==> config.mk <==
export PLATFORM = ihp-sg13g2
export DESIGN_NAME = fetch_queue_mw
export DESIGN_NICKNAME = d
export VERILOG_FILES = /design/src/rtl/fetch_queue_mw.sv
export SDC_FILE = /design/constraint.sdc
export NUM_CORES = 2
export LEC_CHECK = 0
export BUFFER_PORTS_ARGS = -buffer_cell sg13g2_buf_2
export CORE_ASPECT_RATIO = 0.9
export CORE_MARGIN = 22
export CORE_UTILIZATION = 55
export CTS_CLUSTER_DIAMETER = 40
export CTS_CLUSTER_SIZE = 7
export DETAILED_ROUTE_END_ITERATION = 8
export HOLD_SLACK_MARGIN = 0.06
export MAX_ROUTING_LAYER = Metal4
export PLACE_DENSITY = 0.74
export SETUP_SLACK_MARGIN = 0.1
export SLEW_MARGIN = 20
export SYNTH_ARGS = -nofsm -noshare
export SYNTH_HDL_FRONTEND = slang
export SYNTH_SLANG_ARGS = --single-unit
==> constraint.sdc <==
create_clock -name clk -period 1.7 [get_ports clk]
set_input_delay 0 -clock clk [delete_from_list [all_inputs] [get_ports clk]]
set_output_delay 0 -clock clk [all_outputs]
set_load 0.005 [all_outputs]
==> src/rtl/fetch_queue_mw.sv <==
// Multi-wide FWFT fetch queue between imem responses and decode; squashes in-flight responses after a flush.
// Latency: enqueue-to-dequeue 1 cycle; enq_ready is a pure function of current occupancy (no same-cycle slot reuse).
module fetch_queue_mw #(
    parameter int DATA_W  = 32,
    parameter int DEPTH   = 16,
    parameter int ENQ_W   = 2,
    parameter int DEQ_W   = 2,
    parameter int MAX_OUT = 4
) (
    input  logic                          clk,
    input  logic                          rst,
    input  logic                          i_flush,
    input  logic                          i_imem_req_fire,
    input  logic                          i_imem_resp,
    input  logic [ENQ_W-1:0]              i_enq_valid,
    input  logic [ENQ_W*DATA_W-1:0]       i_enq_data,
    input  logic [ENQ_W*32-1:0]           i_enq_pc,
    output logic                          o_enq_ready,
    output logic [DEQ_W-1:0]              o_deq_valid,
    output logic [DEQ_W*DATA_W-1:0]       o_deq_data,
    output logic [DEQ_W*32-1:0]           o_deq_pc,
    input  logic [$clog2(DEQ_W+1)-1:0]    i_deq_take,
    output logic [$clog2(DEPTH):0]        o_count,
    output logic                          o_empty,
    output logic                          o_full
);
    localparam int AW = $clog2(DEPTH);
    localparam int CW = AW + 1;
    localparam int OW = $clog2(MAX_OUT + 1);

    logic [DATA_W-1:0] r_mem_data [DEPTH];
    logic [31:0]       r_mem_pc   [DEPTH];
    logic [AW:0]       r_head;
    logic [AW:0]       r_tail;
    logic [CW-1:0]     r_count;
    logic [OW-1:0]     r_out;
    logic [OW-1:0]     r_squash;

    logic              w_enq_fire;
    logic [CW-1:0]     w_enq_cnt;
    logic [CW-1:0]     w_enq_n;
    logic [CW-1:0]     w_take;
    logic [CW-1:0]     w_deq_n;
    logic [OW-1:0]     w_out_next;
    logic [OW-1:0]     w_out_less_resp;
    logic [OW-1:0]     w_squash_next;
    logic [AW-1:0]     w_idx;

    always_comb begin
        o_enq_ready = (r_count <= CW'(DEPTH - ENQ_W));
        w_enq_cnt   = '0;
        for (int i = 0; i < ENQ_W; i++) begin
            w_enq_cnt = w_enq_cnt + CW'(i_enq_valid[i]);
        end
        w_enq_fire = i_imem_resp && o_enq_ready && (r_squash == '0) && !i_flush;
        w_enq_n    = w_enq_fire ? w_enq_cnt : '0;
        w_take     = CW'(i_deq_take);
        w_deq_n    = i_flush ? '0 : ((w_take > r_count) ? r_count : w_take);
    end

    // Responses still in flight at a flush are owed a squash; a response landing in the flush cycle is already accounted.
    always_comb begin
        w_out_less_resp = (i_imem_resp && r_out != '0) ? r_out - OW'(1) : r_out;
        w_out_next      = r_out;
        if (i_imem_req_fire && !i_imem_resp && r_out != OW'(MAX_OUT)) begin
            w_out_next = r_out + OW'(1);
        end else if (!i_imem_req_fire && i_imem_resp && r_out != '0) begin
            w_out_next = r_out - OW'(1);
        end
        w_squash_next = r_squash;
        if (i_flush) begin
            w_squash_next = w_out_less_resp;
        end else if (i_imem_resp && r_squash != '0) begin
            w_squash_next = r_squash - OW'(1);
        end
    end

    always_ff @(posedge clk) begin
        if (rst) begin
            r_head   <= '0;
            r_tail   <= '0;
            r_count  <= '0;
            r_out    <= '0;
            r_squash <= '0;
        end else begin
            r_out    <= w_out_next;
            r_squash <= w_squash_next;
            if (i_flush) begin
                r_head  <= '0;
                r_tail  <= '0;
                r_count <= '0;
            end else begin
                r_head  <= r_head + w_deq_n;
                r_tail  <= r_tail + w_enq_n;
                r_count <= r_count + w_enq_n - w_deq_n;
            end
        end
    end

    // Storage is never cleared; occupancy alone decides what is valid.
    always_ff @(posedge clk) begin
        for (int i = 0; i < ENQ_W; i++) begin
            if (w_enq_fire && i_enq_valid[i]) begin
                r_mem_data[r_tail[AW-1:0] + AW'(i)] <= i_enq_data[i*DATA_W +: DATA_W];
                r_mem_pc[r_tail[AW-1:0] + AW'(i)]   <= i_enq_pc[i*32 +: 32];
            end
        end
    end

    always_comb begin
        o_deq_valid = '0;
        o_deq_data  = '0;
        o_deq_pc    = '0;
        w_idx       = '0;
        for (int i = 0; i < DEQ_W; i++) begin
            w_idx = r_head[AW-1:0] + AW'(i);
            if (r_count > CW'(i)) begin
                o_deq_valid[i]                 = 1'b1;
                o_deq_data[i*DATA_W +: DATA_W] = r_mem_data[w_idx];
                o_deq_pc[i*32 +: 32]           = r_mem_pc[w_idx];
            end
        end
        o_count = r_count;
        o_empty = (r_count == '0);
        o_full  = (r_count == CW'(DEPTH));
    end
endmodule

After elaboration in Yosys (flattened, before gate mapping). Memories as Yosys holds them, arrays and structs flattened. A register that Yosys moved wholly into a read port is not among the register bits. Index checks and enable logic that the tools add are counted.

Flip-flop bits (word level): 21. Memory bits (writable): 1024. Bits of input ports: 137. Output and inout port bits: 138. Word-level logic and storage cells: 64. Memories: 2.

Add/sub/neg operators: 10. Order comparisons: 4. Eq/ne operators: 2. Muxes and demuxes: 20. Reduce and logical (&&, ||, !) cells: 21.

Memories: r_mem_data (depth 16, bits a word 32, rd ports 2, clocked after Yosys merged registers in 1, wr ports 2, RTL line 31) `logic [DATA_W-1:0] r_mem_data [DEPTH];`; r_mem_pc (depth 16, bits a word 32, rd ports 2, clocked after Yosys merged registers in 1, wr ports 2, RTL line 32) `logic [31:0] r_mem_pc [DEPTH];`.

Operators with widths (number): $mux W32 (4); $mux W3 (5); $logic_and A1 B1 Y1 (11); $add A5 B2 Y5 (2); $gt A5 B1 Y1 const B (2); $mux W5 (2); $add A4 B1 Y4 const B (2); $mux W4 (2); $mux W1 (6); $reduce_bool A3 Y1 (2); $sub A3 B1 Y3 const B (2); $add A5 B5 Y5 (1); $eq A5 B5 Y1 const B (1); $gt A2 B5 Y1 (1); $le A5 B4 Y1 const B (1); $logic_not A5 Y1 (1); $sub A5 B5 Y5 (1); $reduce_bool A2 Y1 (2); $add A3 B1 Y3 const B (1); $logic_not A1 Y1 (3); $logic_not A3 Y1 (1); $ne A3 B3 Y1 const B (1); $add A1 B1 Y2 (1); $mux W2 (1); $reduce_or A2 Y1 (1).

Longest topological paths before layout.
Word-level depth: 7. Gate-level depth with buffers: 15. Mapped depth without buffers: 8.

Least setup slack after synthesis. OpenSTA, ideal clock, no wires.

Kind: reg2reg. From: register r_count[2] (netlist: o_count[2]). To: memory r_mem_data[11][29]. Setup time: 0.122 ns. Arrival time: 1.443 ns. Data required time: 1.578 ns. Path slack: 0.135 ns. Cell stages (with the launch flop): 13. Path buffers: 6. Period minus slack after synthesis: 1.565 ns. Cells stage by stage: dfrbpq_1 -> buf_8 -> and4_1 -> nor4_2 -> buf_8 -> nand4_1 -> buf_4 -> nor2_1 -> buf_2 -> buf_8 -> buf_8 -> mux2_1 -> mux2_1.

RTL lines: from (decl) (RTL line 35) `logic [CW-1:0] r_count;`; from (signal assigned) (RTL line 95) `r_count <= r_count + w_enq_n - w_deq_n;`; to (decl) (RTL line 31).

Worst setup path after layout.
From: register r_head[1]. To: output o_deq_data[48].

Cells in the longest elaborated chain, start to end: 3.

Ends and longest elaborated chain: from (decl) (RTL line 33) `logic [AW:0] r_head;`; from (signal assigned) (RTL line 93) `r_head <= r_head + w_deq_n;`; $add A4 B1 Y4 (RTL line 116) `w_idx = r_head[AW-1:0] + AW'(i);`; $mem_v2 Z16 W32; $mux W32 (RTL line 117) `if (r_count > CW'(i)) begin`; to (decl) (RTL line 20) `output logic [DEQ_W*DATA_W-1:0] o_deq_data,`.

Every way passes these cells.

==> impl_summary.txt <==
----------------------------------------------------
[Run status]
  Outcome ... complete, but fails checks
  Failing checks ... fanout limit, setup timing

[Critical path]
  Startpoint Class ... flop
  Required time of the critical path ... 1.70 ns
  Most used cell, CP ... buf_2
  Arrival time of the worst setup path ... 2.11 ns
  Maximum fanout count along the critical path ... 6
  Cell depth of the worst flop-to-flop path ... 12
  Cell-by-cell listing of the critical path ... buf_2 > nand3_1 > xnor2_1 > buf_2 > buf_8 > buf_1 > mux2_1 > a221oi_1 > nor2_1 > a21oi_2 > nor2_2 > buf_2
  Worst reg2reg setup slack ... -0.39 ns
  Cell family with the largest share of critical-path delay ... buffers and inverters
  Setup crit end kind ... primary output
  Crit path max-delay cell type ... dfrbpq_2
  WP depth ... 12
  Count of buffer and inverter cells on the critical path ... 5
  Largest stage delay on the critical path ... 0.23 ns
  Worst Path Class, Setup ... reg -> out

[Finish]
  Layout Cell Area excl Fill ... 173000 um2
  Top library cells by usage in the layout, fill and taps aside ... a21oi_1 (1429), tiehi (1043), dfrbpq_1 (1037)
  FF/Latch Area ... 51100 um2
  Area growth, synth to finish ... 39.5%
  Leading cell type in the layout, fill and taps excluded ... a21oi_1
  Count of inserted antenna diode cells ... 0
  Area used by multi-input combinational logic ... 65300 um2
  Net count reported at finish ... 10100
  Share of cells above drive strength 1 ... 0.222
  FILL cells ... 7668
  Layout Cells excl Fill ... 10200

[STA]
  Highest achievable clock rate ... 473 MHz
  Time the final worst path needs with I/O delays and setup ... 2.11 ns
  Transition at the pin with the smallest max-transition slack ... 0.528 ns
  Unrepaired setup endpoints after global routing ... yes
  Number of max-fanout violations in the final report ... 1
  Max-slew headroom ... 0.789
  Final hold viol count ... 0
  Min Hold Slack ... 0.153 ns
  Setup slack of the critical path after layout ... -0.414 ns
  Final critical-path share of the clock period ... 1.24
  Worst clock skew ... 0.0186 ns
  Setup tns final ... -211.34 ns
  Max-slew violation total from the final report ... 0
  Final count of negative-setup-slack endpoints ... 1142

[Global route]
  Initial antenna violation count ... 0
  Total gr overflow ... 0
  Total track usage ... 0.241
  Via count of the first global-routing pass ... 64800
  Global-route wire length before repair ... 544000 um
  Largest net degree at the start of global routing ... 17

[Power]
  Final Total Pwr ... 81.1 mW
  Leakage power figure ... 5260 nW
  Max VDD drop ... 20.0 mV
  Power per unit of standard cell area ... 469 nW/um2

[Clocking]
  Clock transition at the registers of the reported paths ... 0.02 ns
  Maximum number of buffers from clock root to sink ... 4
  Clock tree from TritonCTS ... built
  Number of CTS-inserted buffers ... 273
  Clock root buffer master ... buf_16
  Clock latency of the later-clocked register in the worst-skew pair ... 0.45 ns
  Level count of the clock H-tree ... 5
  Total number of clock tree sinks ... 1043

[Floorplan]
  Boundary pin count ... 275
  DIE AREA ... 269000 um2
  Die extent in y ... 495 um
  Core area ... 225000 um2
  Width of the die ... 545 um
  Effective utilization at floorplan ... 0.551
  Number of rows created at floorplan ... 119
  Tap cell count ... 0

[Detailed routing]
  Iteration-0 DRC count of the detailed router ... 7643
  DRT Pass-1 Iters ... 5
  Routed wl Metal3 ... 178000 um
  Average detailed-routed wire length per instance ... 41.4 um
  Aggregate routed wire length ... 421000 um
  Number of routed nets with antenna violations ... 0
  Via density per instance ... 7.19
  Via total after detailed routing ... 73000
  WL Metal4 ... 57700 um
  Number of design rule violations left after detail routing ... 0
  Metal2 wire length ... 185000 um

[Placement]
  Global placer's final weighted congestion ... 0.645
  Placed cell count ... 9325
  IO buf count ... 274
  Instance area after placement ... 141000 um2
  Detailed placer's ending HPWL ... 272000 um

[Yosys]
  Post-Syn Area ... 124000 um2
  Synth Flop Type ... dfrbpq_1
  Mean area per synthesized cell ... 16.5 um2
  Synthesized instance count ... 7497
  Register bit count reported by yosys ... 1043
  Post-synth cell types ... 36
  Synth Warn # ... 1
  Sequential fraction of the synthesis area ... 0.412

[Worst hold path]
  Type of the worst min-delay path ... in -> reg
  Hold depth ... 4

[Flow run]
  Max Cap Violations ... 0

----------------------------------------------------
[repair_timing]
item                                   4_1_cts  5_1_grt
hold buffers                               174       17
pin swaps                                   94      153
setup endpoints to repair                 1136     1164
endpoints found under the hold margin      980       28
setup buffers                               78      128
resized for setup                          929      649
[sequential cells by signal (all words and copies together) (netlist names)]
register and count:
o_count 5, r_tail 4, r_mem_pc 512, r_mem_data 512, r_out 3, r_squash 3
r_head 4
[logic make-up after synthesis]
logic type | synth area share
AND/OR/NAND/NOR | 0.159
buffers and inverters | 0.0810
other | 0.0000585
multiplexers | 0.191
flip-flops | 0.412
AO/OA/AOI/OAI | 0.154
XOR/XNOR | 0.00257
[cell usage after synthesis (4+ instances only)]
master / count / share of area
nand3_1: 8 / 0.00058
xor2_1: 4 / 0.00047
nor2_2: 4 / 0.00035
and4_1: 5 / 0.00058
a21oi_1: 1595 / 0.12
mux4_1: 306 / 0.094
nor2_1: 795 / 0.047
nor3_1: 48 / 0.0035
nand2_1: 572 / 0.033
nor2b_1: 339 / 0.025
buf_1: 455 / 0.027
xnor2_1: 18 / 0.0021
or2_1: 8 / 0.00058
a22oi_1: 149 / 0.013
buf_8: 94 / 0.018
inv_1: 17 / 0.00075
and2_1: 608 / 0.044
dfrbpq_1: 1043 / 0.41
a221oi_1: 37 / 0.0043
nand4_1: 5 / 0.00044
nand2b_1: 25 / 0.0018
o21ai_1: 269 / 0.020
nor3_2: 4 / 0.00053
buf_4: 141 / 0.016
buf_2: 263 / 0.019
nor4_1: 4 / 0.00035
mux2_1: 663 / 0.097
[power breakdown]
group	internal [mW]	switching, mW
registers	34.9	0.777
logic	3.75	3.94
clock network	26.6	11.2
total	65.2	15.9
[worst min-delay path, cell delays in order]
cell	delay [ns]
dlygate4sd3_1	0.36
buf_2	0.08
a21oi_2	0.07
a21oi_2	0.05
[metrics by stage]
| step | setup slack [ns] | utilization |
|---|---|---|
| 5_1_grt | -0.641 | 0.769 |
| 6_report | -0.414 | 0.769 |
| 3_5_place_dp | -0.387 | 0.628 |
| 4_1_cts | -0.272 | 0.739 |
| 2_1_floorplan | 0.135 | - |
| 3_3_place_gp | -0.192 | 0.628 |
[path summary, 6_finish.rpt]
check              startpoint                end
min reg2reg  r_mem_data[3][6]   r_mem_data[3][6]
max reg2reg        o_count[1]  r_mem_data[13][6]
max                 r_head[1]     o_deq_data[48]
min              i_enq_pc[46]    r_mem_pc[0][14]
[metal layers]
layer,vias to the layer above,share of wire,track usage
Metal5,-,0,-
Metal4,0,0.14,0.0204
Metal3,6849,0.42,0.278
Metal2,34800,0.44,0.417
Metal1,31300,-,-
[layout make-up]
class	instances	area share
tie	1043	0.0437
sequential	1043	0.295
multi-input combinational	5483	0.377
inverter	17	0.000608
timing repair buffer	2136	0.198
clock buffer	332	0.0810
clock inverter	102	0.00453
No activity file was read; power rests on OpenSTA's default activity.
